### src/rtl/count_sequencer_if.sv
`default_nettype none
// ============================================================================
// Module   : count_sequencer_if
// Purpose  : Command/status bundle between the button front-end and the
//            run/pause/stop counter sequencer.
// Revision : 1.0 - initial release
// ============================================================================
interface count_sequencer_if #(
    parameter int CNT_W = 4
);
    logic             START;
    logic             STOP;
    logic             CLEAR;
    logic             MODE;
    logic [CNT_W-1:0] LIMIT;
    logic [CNT_W-1:0] COUNT;
    logic             TICK;
    logic             RUNNING;
    logic             DONE;

    // Front-end side: issues commands, observes status.
    modport master (
        output START, STOP, CLEAR, MODE, LIMIT,
        input  COUNT, TICK, RUNNING, DONE
    );

    // Sequencer side: consumes commands, reports status.
    modport slave (
        input  START, STOP, CLEAR, MODE, LIMIT,
        output COUNT, TICK, RUNNING, DONE
    );
endinterface
`default_nettype wire

### src/rtl/count_sequencer.sv
`default_nettype none
// ============================================================================
// Module   : count_sequencer
// Purpose  : Run/pause/stop controller for the display up-counter. A gated
//            prescaler yields a one-cycle TICK enable; the counter runs
//            0..LIMIT in one-shot or auto-reload mode.
// Revision : 1.0 - initial release
// ============================================================================
module count_sequencer #(
    parameter int DIV_W = 23,
    parameter int CNT_W = 4
) (
    input  wire logic        CLK,
    input  wire logic        RESET,
    count_sequencer_if.slave bus
);

    typedef enum logic [1:0] {
        ST_IDLE  = 2'b00,
        ST_RUN   = 2'b01,
        ST_PAUSE = 2'b10,
        ST_DONE  = 2'b11
    } state_t;

    state_t             state_q, state_d;
    logic [DIV_W-1:0]   presc_q, presc_d;
    logic [CNT_W-1:0]   count_q, count_d;
    logic [CNT_W-1:0]   limit_q, limit_d;
    logic               mode_q,  mode_d;
    logic               done_q,  done_d;
    logic               tick;

    // The tick is suppressed by STOP/CLEAR in the same cycle, so a pause
    // request never loses or duplicates a count step.
    assign tick = (state_q == ST_RUN) && (presc_q == '1) && !bus.STOP && !bus.CLEAR;

    // Next-state computation; CLEAR outranks STOP, which outranks START.
    always_comb begin
        state_d = state_q;
        presc_d = presc_q;
        count_d = count_q;
        limit_d = limit_q;
        mode_d  = mode_q;
        done_d  = 1'b0;

        if (bus.CLEAR) begin
            state_d = ST_IDLE;
            count_d = '0;
            presc_d = '0;
        end else begin
            case (state_q)
                ST_IDLE, ST_DONE: begin
                    // STOP is meaningless outside RUN, so START still applies.
                    if (bus.START) begin
                        limit_d = bus.LIMIT;
                        mode_d  = bus.MODE;
                        count_d = '0;
                        presc_d = '0;
                        state_d = ST_RUN;
                    end
                end
                ST_RUN: begin
                    if (bus.STOP) begin
                        state_d = ST_PAUSE;
                    end else begin
                        presc_d = presc_q + DIV_W'(1);
                        if (tick) begin
                            if (count_q != limit_q) begin
                                count_d = count_q + CNT_W'(1);
                            end else begin
                                done_d = 1'b1;
                                if (mode_q) begin
                                    count_d = '0;
                                end else begin
                                    state_d = ST_DONE;
                                end
                            end
                        end
                    end
                end
                ST_PAUSE: begin
                    // Resume keeps count, prescaler phase and latched settings.
                    if (bus.START) begin
                        state_d = ST_RUN;
                    end
                end
                default: begin
                    state_d = ST_IDLE;
                end
            endcase
        end
    end

    // State and output registers with asynchronous reset.
    always_ff @(posedge CLK or posedge RESET) begin
        if (RESET) begin
            state_q <= ST_IDLE;
            presc_q <= '0;
            count_q <= '0;
            limit_q <= '0;
            mode_q  <= 1'b0;
            done_q  <= 1'b0;
        end else begin
            state_q <= state_d;
            presc_q <= presc_d;
            count_q <= count_d;
            limit_q <= limit_d;
            mode_q  <= mode_d;
            done_q  <= done_d;
        end
    end

    assign bus.COUNT   = count_q;
    assign bus.TICK    = tick;
    assign bus.RUNNING = (state_q == ST_RUN);
    assign bus.DONE    = done_q;

endmodule
`default_nettype wire

### src/flat_wrapper.sv
// flat-port wrapper written by rule: the top's interface ports become plain ports
module count_sequencer_flat 
#(
    parameter int DIV_W = 23,
    parameter int CNT_W = 4
)
  (CLK, RESET, bus_START, bus_STOP, bus_CLEAR, bus_MODE, bus_LIMIT, bus_COUNT, bus_TICK, bus_RUNNING, bus_DONE);
  count_sequencer_if #(.CNT_W(CNT_W)) bus_i ();
  input  wire logic CLK;
  input  wire logic RESET;
  input wire logic [$bits(bus_i.START)-1:0] bus_START;
  input wire logic [$bits(bus_i.STOP)-1:0] bus_STOP;
  input wire logic [$bits(bus_i.CLEAR)-1:0] bus_CLEAR;
  input wire logic [$bits(bus_i.MODE)-1:0] bus_MODE;
  input wire logic [$bits(bus_i.LIMIT)-1:0] bus_LIMIT;
  output wire logic [$bits(bus_i.COUNT)-1:0] bus_COUNT;
  output wire logic [$bits(bus_i.TICK)-1:0] bus_TICK;
  output wire logic [$bits(bus_i.RUNNING)-1:0] bus_RUNNING;
  output wire logic [$bits(bus_i.DONE)-1:0] bus_DONE;
  assign bus_i.START = bus_START;
  assign bus_i.STOP = bus_STOP;
  assign bus_i.CLEAR = bus_CLEAR;
  assign bus_i.MODE = bus_MODE;
  assign bus_i.LIMIT = bus_LIMIT;
  assign bus_COUNT = bus_i.COUNT;
  assign bus_TICK = bus_i.TICK;
  assign bus_RUNNING = bus_i.RUNNING;
  assign bus_DONE = bus_i.DONE;
  count_sequencer #(.DIV_W(DIV_W), .CNT_W(CNT_W)) u_core (.CLK(CLK), .RESET(RESET), .bus(bus_i));
endmodule
### config.mk
export PLATFORM = asap7
export DESIGN_NAME = count_sequencer_flat
export DESIGN_NICKNAME = d
export VERILOG_FILES = /design/src/rtl/count_sequencer_if.sv /design/src/rtl/count_sequencer.sv /design/src/flat_wrapper.sv
export SDC_FILE = /design/constraint.sdc
export NUM_CORES = 1
export LEC_CHECK = 0
export BUFFER_PORTS_ARGS = -buffer_cell BUFx2_ASAP7_75t_R
export CAP_MARGIN = 5
export CELL_PAD_IN_SITES_DETAIL_PLACEMENT = 0
export CELL_PAD_IN_SITES_GLOBAL_PLACEMENT = 2
export CORE_UTILIZATION = 30
export CORNER = BC
export CTS_CLUSTER_DIAMETER = 25
export DETAILED_ROUTE_END_ITERATION = 8
export GPL_ROUTABILITY_DRIVEN = 1
export GPL_TIMING_DRIVEN = 0
export HOLD_SLACK_MARGIN = 3.0
export PLACE_DENSITY_LB_ADDON = 0.1
export SYNTH_ARGS = -nofsm -noshare
export SYNTH_HDL_FRONTEND = slang
export SYNTH_SLANG_ARGS = --single-unit
### constraint.sdc
# times in ps, capacitances in fF
create_clock -name CLK -period 200 [get_ports CLK]
set_input_delay 20 -clock CLK [delete_from_list [all_inputs] [get_ports CLK]]
set_output_delay 20 -clock CLK [all_outputs]
set_load 5 [all_outputs]
## Word-level counts from Yosys, hierarchy flattened

Index checks and enable logic that the tools add are counted.

| word-level totals | value |
|---|---|
| register bits | 35 |
| input bits | 10 |
| output and inout bits | 7 |

| cells by class | value |
|---|---|
| bitwise gates (word level) | 1 |
| $add $sub $neg | 2 |
| eq/ne operators | 13 |
| mux-type cells | 23 |
| reductions and logical operators | 13 |

Operators by type and width:

| operator | number |
|---|---|
| two-way mux 23 bit | 3 |
| one-hot mux 23 bit (2 select lines) | 1 |
| two-way mux 4 bit | 6 |
| adder 23 x 1 -> 23 bit, second input constant | 1 |
| equality test 23 bit, second input constant | 1 |
| two-way mux 2 bit | 6 |
| inequality test 4 bit, second input constant | 3 |
| inequality test 3 bit, second input constant | 3 |
| one-hot mux 4 bit (2 select lines) | 1 |
| AND reduction 3 bit | 2 |
| two-way mux 1 bit | 5 |
| AND reduction 5 bit | 1 |
| adder 4 x 1 -> 4 bit, second input constant | 1 |
| equality test 2 bit, second input constant | 2 |
| inequality test 4 x 2 -> 1 bit, second input constant | 1 |
| inequality test 4 bit | 1 |
| one-hot mux 2 bit (2 select lines) | 1 |
| AND reduction 4 bit | 1 |
| logical AND 1 bit | 3 |
| inequality test 3 x 1 -> 1 bit, second input constant | 1 |
| nonzero test 3 bit | 1 |
| OR reduction 3 bit | 1 |
| equality test 2 x 1 -> 1 bit, second input constant | 1 |
| logical NOT 1 bit | 2 |
| 3 further kinds | 3 |

## Longest topological paths before layout

Gate-level depths: netlist (run 1).

| logic depth | value |
|---|---|
| depth after elaboration | 8 |
| depth in mapped cells | 7 |
| depth with buffers taken out | 5 |

## Least setup slack after synthesis (run 1)

Ideal clock, no wire load.

| timing | value |
|---|---|
| kind | flip-flop to flip-flop |
| start point | register u_core.presc_q[0] |
| end point | register u_core.count_q[1], in the netlist u_core.bus.COUNT[1] |
| required time | 194.3 ps |
| period minus slack after synthesis | 209.3 ps |
| arrival time | 203.6 ps |
| path slack | -9.3 ps |
| cell stages (with the launch flop) | 7 |
| cells stage by stage | DFFASRHQNx1 -> OR4x1 -> BUFx6f -> OR3x2 -> OR3x1 -> AO221x1 -> AO221x2 |

| between the ends | value |
|---|---|
| word-level cells in the longest chain between the ends | 6 |

Ends and longest elaborated chain:

| item | line | text |
|---|---|---|
| start: declaration | count_sequencer.sv:26 | `logic [DIV_W-1:0] presc_q, presc_d;` |
| start signal: assignment | count_sequencer.sv:105 | `presc_q <= presc_d;` |
| equality test 23 bit | count_sequencer.sv:35 | `assign tick = (state_q == ST_RUN) && (presc_q == '1) && !bus.STOP && !bus.CLEAR;` |
| logical AND 1 bit (3 in series) | count_sequencer.sv:35 |  |
| inequality test 3 bit (no source line) | - |  |
| AND reduction 5 bit (no source line) | - |  |
| end signal: assignment | count_sequencer.sv:106 | `count_q <= count_d;` |
| end: declaration | count_sequencer.sv:27 | `logic [CNT_W-1:0] count_q, count_d;` |

Every way passes these cells.
A chain may end at the register's enable or synchronous reset.

## Final worst setup path (run 1)

| timing | value |
|---|---|
| start point | register u_core.presc_q[19] |
| end point | output port bus_TICK |

| between the ends | value |
|---|---|
| word-level cells in the longest chain between the ends | 4 |

Ends and longest elaborated chain:

| item | line | text |
|---|---|---|
| equality test 23 bit | count_sequencer.sv:35 |  |
| logical AND 1 bit (3 in series) | count_sequencer.sv:35 |  |
| end: declaration | flat_wrapper.sv:17 | `output wire logic [$bits(bus_i.TICK)-1:0] bus_TICK;` |

Every way passes these cells.

==> results of run 1 <==
cell type report:
| cell class | instances | share of cell area [%] |
|---|---|---|
| Sequential cell | 35 | 33.08 |
| Inverter | 25 | 2.726 |
| Tap cell | 74 | 5.380 |
| Tie cell | 35 | 3.817 |
| Buffer | 6 | 1.418 |
| Multi-Input combinational cell | 146 | 39.91 |
| Timing Repair Buffer | 53 | 11.01 |
| Clock buffer | 8 | 2.654 |
timing repair:
item	4_1_cts	5_1_grt
setup endpoints to repair	20	22
gates resized for setup	13	5
hold buffers	11	0
endpoints found under the hold margin	6	0
setup buffers	18	9
pin swaps	11	10
cell usage after synthesis (3+ instances only):
library cell  number  share of area (%)
OA21x2            13                4.3
OA211x2            5                1.9
OR2x2              4                1.1
AOI21x1            6                2.3
NOR2x1            11                3.1
AND2x2            13                3.7
OR3x1              9                2.5
DFFASRHQNx1       35                 43
OAI21x1            7                2.6
AO21x1            15                4.2
INVx1             25                3.5
AND3x1            17                4.8
NAND2x1            9                2.5
OR5x1              3                1.1
BUFx2              8                1.9
AO31x2             4                3.0
OR4x1              7                2.3
XNOR2x2            7                3.6
AND4x1             4                1.3
routing by layer:
metal,wire [um],track usage [%]
M7,0,0
M4,24,1.451
M3,318,10.70
M6,0,0
M2,302,13.58
M5,16,1.584
power groups by stage:
| stage | clock network [mW] | logic (mW) | registers [mW] |
|---|---|---|---|
| after floorplan | 0 | 0.0879 | 0.202 |
| after global placement | 0 | 0.103 | 0.204 |
| after detailed placement | 0 | 0.103 | 0.204 |
| after CTS | 0.238 | 0.129 | 0.194 |
| after global routing | 0.245 | 0.135 | 0.196 |
| final | 0.230 | 0.128 | 0.194 |
state kept, by name, summed over array words and instances, names as in the netlist:
| name | count |
|---|---|
| u_core.bus.COUNT | 4 |
| u_core.bus.DONE | 1 |
| u_core.state_q | 2 |
| u_core.mode_q | 1 |
| u_core.presc_q | 23 |
| u_core.limit_q | 4 |
worst register-to-register path, stage by stage (launching register included):
cell	delay, ps
DFFASRHQNx1	53
OR3x1	29
OR3x2	32
BUFx3	17
OR3x1	21
AO221x2	31
AO221x2	27
cells by family (layout without fill, tap and decap cells):
family	Yosys count	in the layout	share of synthesized area, %
buffers and inverters	35	92	6.365
AND/OR/NAND/NOR	82	82	24.66
flip-flops	35	35	42.90
XOR/XNOR	7	7	3.630
other	1	35	0.1414
AO/OA/AOI/OAI	57	57	22.30
worst min-delay path by stage:
stage | slack, ps | depth (start not counted) | endpoint
floorplan | 19 | 1 | u_core.state_q[0]
global route | 3 | 3 | u_core.mode_q
CTS | 3 | 3 | u_core.limit_q[3]
global placement | 36 | 2 | u_core.limit_q[2]
detailed placement | 36 | 2 | u_core.limit_q[2]
finish | 5 | 3 | u_core.limit_q[3]
==> impl_metrics.json, run 1 <==
{
  "yosys_warnings": 1,
  "die_w_um": 12.15,
  "worst-r2r-setup-slack_ps": -10,
  "place_inst": 340,
  "swShare_pct": 31.37,
  "synth_cell_types": 29,
  "dr_total_vias": 2304,
  "final_nets": 317,
  "hold_path.class": "in -> reg",
  "ant_nets": 0,
  "p_switching_mw": 0.1732,
  "cts_htree_levels": 2,
  "drtIter0Drc": 47,
  "drive_gt1_share_pct": 40.91,
  "wl_um": 663,
  "period_minus_slack_ps": 215.6,
  "regArea_um2": 13.27,
  "setup_viol": 6,
  "rsz0062_at_grt": "yes",
  "total_power_mw": 0.5522,
  "critPathLaunch": "u_core.presc_q[19]",
  "dp_slack_ps": -21.23,
  "area_delta_synth_final_pct": 29.70,
  "post-dp-hpwl_um": 447.8,
  "p_comb_share_pct": 23.2,
  "peakVddDrop_mv": 3.658,
  "multiInputGateArea_um2": 16.01,
  "grt_max_degree": 36,
  "fin_area_um2": 40.11,
  "ys.flop_type": "DFFASRHQNx1",
  "p_seq_share_pct": 35.2,
  "path_cells": "OR3x1 > OR5x1 > NOR3x2 > AND2x4 > BUFx6f",
  "ys_seq_area_share_pct": 42.90,
  "maxSlewViolCount": 0,
  "pwr_density_cell_nw_per_um2": 13770,
  "critical_path_class": "reg -> out",
  "tns_ps": -40.81,
  "numPortBuffers": 15,
  "p_clk_share_pct": 41.6,
  "grt_pass1_wl_um": 1052,
  "worstHoldStart": "bus_LIMIT[3]",
  "cp.required_ps": 180,
  "dieArea_um2": 147.7,
  "critPathLaunchType": "register",
  "grt.overflow.total": 0,
  "drcViolationCount": 0,
  "clock_latency_ps": 39,
  "endpoint": "bus_TICK",
  "n_antenna_cell": 0,
  "ioPinCount": 17,
  "core_area_um2": 100.9,
  "synth_seq_cells": 35,
  "stdcell_count": 382,
  "path_max_fanout": 3,
  "maxSlewHeadroom_pct": 29.46,
  "drt_pass1_iterations": 3,
  "cts_tree": "built",
  "worstSetupEndpointType": "primary output",
  "cap_violations": 0,
  "syn_area_um2": 30.92,
  "initial_core_util_pct": 30.65,
  "worstPathArrival_ps": 196,
  "violations": "negative setup slack",
  "ys_async_sr_fraction_pct": 100.0,
  "wire_per_inst_um": 1.736,
  "path_clk_slew_ps": 26,
  "fmax_ghz": 4.639,
  "clockBufferDepth": 2,
  "numClockSinks": 35,
  "hold_ws_ps": 4.850,
  "critPathTopFamily": "simple AND/OR/NAND/NOR gates",
  "place_area_um2": 35.68,
  "max_stage_delay_ps": 47,
  "cp_num_cells": 5,
  "skew_ps": 4.032,
  "final_cell_mix": "DFFASRHQNx1 (35), TIEHIx1 (35), BUFx2 (33)",
  "die_y_um": 12.15,
  "viasPerCell": 6.031,
  "place.gp.congestion": 0.5060,
  "grt_pass1_vias": 2161,
  "nFillCells": 558,
  "regToRegStartpoint": "u_core.presc_q[9]",
  "fin_util_pct": 39.76,
  "cts_buffers": 5,
  "postLayoutSetupSlackWorst_ps": -15.58,
  "crit_path_top_delay_cell": "DFFASRHQNx1",
  "p_int_mw": 0.3790,
  "power_leakage_nw": 21.71,
  "status": "finished with violations",
  "worst_slew_pin_slew_ps": 225.7,
  "synthCells": 217,
  "critPathBufInv": 1,
  "rows": 37,
  "syn_area_per_cell_um2": 0.1425,
  "hold_viol": 0,
  "cts_root_buffer": "BUFx2",
  "r2r-end": "u_core.bus.COUNT[1]",
  "fin_crit_sh_pct": 107.8,
  "rr_worst_depth": 6,
  "grt.total_usage_pct": 5.579
}
Power figures use the tool's default switching activity.
==> inputs of run 2 (changes only) <==
ABC_AREA = 1   (was not set)
==> impl_metrics.json, run 2 <==
{
  "status": "finished with violations",
  "violations": "negative setup slack",
  "rows": 40,
  "ys_async_sr_fraction_pct": 100.0,
  "rsz0062_at_grt": "yes",
  "ant_nets": 0,
  "pwr_density_cell_nw_per_um2": 14250,
  "synth_seq_cells": 35,
  "worstHoldStart": "bus_CLEAR",
  "fin_area_um2": 48.64,
  "cts_root_buffer": "BUFx4",
  "synth_area_leaders": "DFFASRHQNx1 (36%), NAND2x1 (11%), NOR2x1 (8.9%), OAI21x1 (8.5%), INVx1 (3.9%)",
  "synthCells": 281,
  "critical-path-top-cell-by-count": "NAND2x2",
  "drtIter0Drc": 19,
  "hold_path.class": "in -> reg",
  "drt_pass1_iterations": 2,
  "nFillCells": 650,
  "ys.flop_type": "DFFASRHQNx1",
  "worstPathArrival_ps": 189,
  "grt_pass1_vias": 2547,
  "yosys_warnings": 1,
  "area_delta_synth_final_pct": 30.57,
  "regToRegStartpoint": "u_core.presc_q[3]",
  "maxSlewHeadroom_pct": 25.23,
  "setup_viol": 2,
  "path_cells": "NOR2x1 > NAND2x2 > NOR2x2 > NAND2x2 > NOR3x2 > BUFx6f",
  "grt_pass1_wl_um": 1250,
  "crit_path_top_delay_cell": "DFFASRHQNx1",
  "largest_register_ffs": 23,
  "drcViolationCount": 0,
  "synth.most_common_cell": "NAND2x1",
  "final_nets": 404,
  "worst_slew_pin_slew_ps": 239.3,
  "critical_path_class": "reg -> out",
  "rr_worst_depth": 9,
  "min_to": "u_core.presc_q[2]",
  "max_stage_delay_ps": 50,
  "hold_viol": 0,
  "place.gp.congestion": 0.5155,
  "path_max_fanout": 3,
  "dp_slack_ps": -18.59,
  "skew_ps": 2.041,
  "postLayoutSetupSlackWorst_ps": -8.507,
  "grt.overflow.total": 0,
  "critPathTopFamily": "simple AND/OR/NAND/NOR gates",
  "peakVddDrop_mv": 5.710,
  "place_area_um2": 42.31,
  "yosys.area.top_type": "DFFASRHQNx1",
  "regArea_um2": 13.27,
  "fmax_ghz": 4.796,
  "numClockSinks": 35,
  "synth_cell_types": 26,
  "cp.required_ps": 180,
  "dieArea_um2": 172.7,
  "layout_commonest_cell": "NAND2x1",
  "tns_ps": -9.827,
  "post-dp-hpwl_um": 546.4,
  "multiInputGateArea_um2": 22.09,
  "syn_area_um2": 37.25,
  "ys_seq_area_share_pct": 35.62,
  "critPathBufInv": 1,
  "min_path_cells": 4,
  "r2r-end": "u_core.presc_q[14]",
  "syn_area_per_cell_um2": 0.1326,
  "viasPerCell": 5.518,
  "grt.total_usage_pct": 5.786,
  "worstSetupEndpointType": "primary output",
  "clock_latency_ps": 42,
  "synth.top_cell.area_share_pct": 35.62,
  "yosys-top-cells-count": "NAND2x1 (47), NOR2x1 (38), DFFASRHQNx1 (35), INVx1 (33), OAI21x1 (27)",
  "period_minus_slack_ps": 208.5,
  "path_clk_slew_ps": 16,
  "wl_um": 779,
  "worst-r2r-setup-slack_ps": -1,
  "n_antenna_cell": 0,
  "maxSlewViolCount": 0,
  "cts_htree_levels": 2,
  "power_leakage_nw": 27.06,
  "drive_gt1_share_pct": 35.95,
  "total_power_mw": 0.6929,
  "initial_core_util_pct": 31.16,
  "final_cell_mix": "NAND2x1 (43), BUFx3 (42), NOR2x1 (37)",
  "wire_per_inst_um": 1.640,
  "top_register": "u_core.presc_q",
  "cap_violations": 0,
  "critPathLaunchType": "register",
  "clockBufferDepth": 2,
  "fin_crit_sh_pct": 104.3,
  "hold_ws_ps": 6.387,
  "core_area_um2": 119.6,
  "dr_total_vias": 2621,
  "cts_tree": "built",
  "cts_buffers": 5,
  "numPortBuffers": 16,
  "grt_max_degree": 36,
  "die_w_um": 13.14,
  "die_y_um": 13.14,
  "ioPinCount": 17
}
## run 2: cell count changes in the layout (fill, tap and decap cells not counted), moves of 5 or more
| cell | before | now |
|---|---|---|
| OA211x2 | 5 | 0 |
| NAND2x1 | 8 | 43 |
| AND3x1 | 16 | 8 |
| XOR2x2 | 0 | 8 |
| NOR2x1 | 10 | 37 |
| INVx1 | 25 | 31 |
| BUFx3 | 26 | 42 |
| BUFx4 | 0 | 5 |
| NAND3x1 | 0 | 6 |
| NAND2x2 | 1 | 7 |
| AOI21x1 | 6 | 11 |
| OR3x1 | 8 | 0 |
| OAI21x1 | 7 | 27 |
## run 2: kinds of logic (layout without fill, tap and decap cells)
family	count (synthesis)	after routing	share of synthesized area, %
other cells	1	35	0.1174
compound gates	59	59	17.42
flops	35	35	35.62
buf+inv	42	122	6.145
simple gates	129	129	34.25
xor+xnor	15	15	6.458
## run 2: worst max-delay path by stage
stage	from	end	slack, ps	cells past startpoint
finish	u_core.presc_q[3]	bus_TICK	-9	6
global route	u_core.presc_q[3]	bus_TICK	-18	6
CTS	u_core.presc_q[3]	bus_TICK	-19	6
detailed placement	u_core.state_q[0]	u_core.presc_q[16]	-19	8
global placement	u_core.state_q[0]	u_core.presc_q[16]	-20	8
floorplan	u_core.state_q[1]	u_core.presc_q[16]	-4	9
## run 2: what timing repair did
| action | CTS | global route |
|---|---|---|
| endpoints found under the setup margin | 27 | 19 |
| pin swaps | 12 | 11 |
| endpoints found under the hold margin | 7 | 0 |
| setup buffers | 26 | 19 |
| hold buffers | 11 | 0 |
| resized for setup | 6 | 8 |
## run 2: layout make-up
| type | instances | area share, % |
|---|---|---|
| buffer | 5 | 1.199 |
| tap | 80 | 4.796 |
| tie | 35 | 3.147 |
| multi-input combinational | 203 | 45.41 |
| inverter | 37 | 3.597 |
| sequential | 35 | 27.28 |
| clock buffer | 8 | 1.918 |
| timing repair buffer | 72 | 12.65 |
## run 2: worst register-to-register path: stages, from the launching register on
cell and delay (ps):
DFFASRHQNx1 50, NOR2x1 19, NAND2x2 15, NOR2x2 13
BUFx3 23, NAND2x1 18, INVx2 13, NAND3x1 19
OAI21x1 10, NOR2x1 8
## run 2: power by group
group / internal (mW) / total, mW / switching [mW]
clock: 0.111 / 0.203 / 0.0924
sequential: 0.189 / 0.213 / 0.0243
combinational: 0.133 / 0.276 / 0.143
## run 2: per-layer routing
| layer | part of all wire (%) | track usage (%) | wire length [um] |
|---|---|---|---|
| M5 | 3.0 | 2.237 | 23 |
| M6 | 0 | 0 | 0 |
| M7 | 0 | 0 | 0 |
| M3 | 52 | 11.91 | 405 |
| M4 | 2.8 | 1.446 | 22 |
| M2 | 42 | 12.54 | 328 |
## run 2: stage by stage
stage               std cells  util (%)
finish                    475     40.68
global route              475     40.68
CTS                       456     38.96
detailed placement        411     35.39
global placement          411     35.39
floorplan                 315         -
==> inputs of run 3 (changes only) <==
REMOVE_ABC_BUFFERS = 1   (was not set)
==> impl_metrics.json, run 3 (same netlist as run 2, synthesis figures left out) <==
{
  "status": "finished with violations",
  "violations": "negative setup slack",
  "final_cell_mix": "NAND2x1 (43), NOR2x1 (38), BUFx3 (37)",
  "drtIter0Drc": 19,
  "peakVddDrop_mv": 5.100,
  "dieArea_um2": 172.7,
  "hold_viol": 0,
  "grt.total_usage_pct": 5.814,
  "p_switching_mw": 0.2533,
  "grt.busiest_layer": "M2",
  "area_delta_synth_final_pct": 27.87,
  "worst_slew_pin_slew_ps": 226.1,
  "clockBufferDepth": 2,
  "worstHoldStart": "bus_CLEAR",
  "hold_path.class": "in -> reg",
  "place.gp.congestion": 0.5333,
  "numPortBuffers": 16,
  "post-dp-hpwl_um": 524.5,
  "cp.required_ps": 228,
  "p_seq_share_pct": 33.7,
  "grt.overflow.total": 0,
  "critPathLaunch": "u_core.state_q[1]",
  "drcViolationCount": 0,
  "cts_tree": "built",
  "ant_nets": 0,
  "cp_num_cells": 9,
  "initial_core_util_pct": 31.16,
  "m4_usage_pct": 2.215,
  "max_stage_delay_ps": 51,
  "critical_path_class": "reg -> reg",
  "skew_ps": 2.577,
  "fin_util_pct": 39.84,
  "pwr_density_cell_nw_per_um2": 13350,
  "drive_gt1_share_pct": 34.03,
  "drt_pass1_iterations": 2,
  "grt_max_degree": 36,
  "critPathBufInv": 3,
  "wl_um": 769,
  "layout_commonest_cell": "NAND2x1",
  "numClockSinks": 35,
  "fin_crit_sh_pct": 103.7,
  "rr_worst_depth": 9,
  "period_minus_slack_ps": 207.4,
  "ioPinCount": 17,
  "stdcell_count": 465,
  "path_clk_slew_ps": 16,
  "p_int_mw": 0.3827,
  "power_leakage_nw": 25.99,
  "place_inst": 406,
  "grt_pass1_vias": 2608,
  "path_cells": "INVx2 > NOR2x2 > NOR2x2 > OAI21x1 > AOI21x1 > BUFx3 > BUFx6f > AO21x1 > AOI21x1",
  "die_y_um": 13.14,
  "critPathTopFamily": "compound AO/OA/AOI/OAI gates",
  "rows": 40,
  "grt_pass1_wl_um": 1271,
  "path_max_fanout": 6,
  "cts_htree_levels": 2,
  "postLayoutSetupSlackWorst_ps": -7.402,
  "dr_total_vias": 2649,
  "final_nets": 396,
  "crit_path_top_delay_cell": "DFFASRHQNx1",
  "viasPerCell": 5.697,
  "n_antenna_cell": 0,
  "clock_latency_ps": 42,
  "cts_root_buffer": "BUFx4",
  "p_comb_share_pct": 42.2,
  "worstSetupEndpointType": "register",
  "groute.layer.m2.usage_pct": 12.88,
  "wire_per_inst_um": 1.654,
  "maxSlewViolCount": 0,
  "p_clk_share_pct": 24.2,
  "rsz0062_at_grt": "yes",
  "swShare_pct": 39.83,
  "setup_viol": 11,
  "die_w_um": 13.14,
  "critPathLaunchType": "register",
  "core_area_um2": 119.6,
  "maxSlewHeadroom_pct": 29.36,
  "top_register": "u_core.presc_q",
  "min_path_cells": 4,
  "regToRegStartpoint": "u_core.state_q[1]",
  "worstPathArrival_ps": 236,
  "grtUsagem3_pct": 11.62,
  "fmax_ghz": 4.822,
  "cts_buffers": 5,
  "largest_register_ffs": 23,
  "total_power_mw": 0.6359,
  "worst-r2r-setup-slack_ps": -7,
  "cap_violations": 0
}
==> run 3: worst paths after layout <==
kind	end
worst min register to register	u_core.presc_q[5]
worst max-delay path	u_core.presc_q[5]
min in group asynchronous	u_core.bus.COUNT[1]
max in group asynchronous	u_core.presc_q[19]
worst max register to register	u_core.presc_q[5]
worst min-delay path	u_core.presc_q[3]
==> run 3: final cells by class <==
class,count,area [um^2]
Sequential cell,35,13.27
Tie cell,35,1.531
Multi-Input combinational cell,203,22.13
Fill cell,662,71.92
Timing Repair Buffer,69,6.007
Clock buffer,6,0.5832
Inverter,37,1.779
Tap cell,80,2.333
==> run 3: worst register-to-register path, stage by stage (launching register included) <==
cell         delay (ps)
DFFASRHQNx1          51
INVx2                12
NOR2x2               12
NOR2x2               10
OAI21x1              29
AOI21x1              15
BUFx3                18
BUFx6f               16
AO21x1               20
AOI21x1              10
==> run 3: power groups by stage <==
| stage | logic [mW] | registers [mW] | clock network (mW) |
|---|---|---|---|
| floorplan | 0.187 | 0.220 | 0 |
| global placement | 0.212 | 0.224 | 0 |
| detailed placement | 0.212 | 0.223 | 0 |
| CTS | 0.265 | 0.214 | 0.158 |
| global route | 0.281 | 0.216 | 0.168 |
| finish | 0.268 | 0.214 | 0.154 |
==> run 3: repair_timing <==
action	4_1_cts	5_1_grt
resized for setup	13	6
setup endpoints to repair	28	28
pin swaps	18	10
hold endpoints to repair	7	0
hold buffers	11	0
setup buffers	36	6
==> run 3: per-layer routing <==
metal / routed length, um / part of all wire, %
M4: 34 / 4.4
M5: 18 / 2.3
M3: 383 / 50
M2: 332 / 43
M7: 0 / 0
M6: 0 / 0
==> run 3: per-stage QoR <==
stage          setup WS (ps)  hold WS, ps  cell area, um^2  setup TNS (ps)
5_1_grt               -13.98        5.836            47.63          -180.5
3_3_place_gp          -79.68        34.85            41.66           -1424
6_report              -7.402        6.608            47.63          -48.83
2_1_floorplan         -39.36        22.92            38.16          -548.8
3_5_place_dp          -77.51        35.04            41.66           -1351
4_1_cts               -10.48        5.273            46.92          -41.41
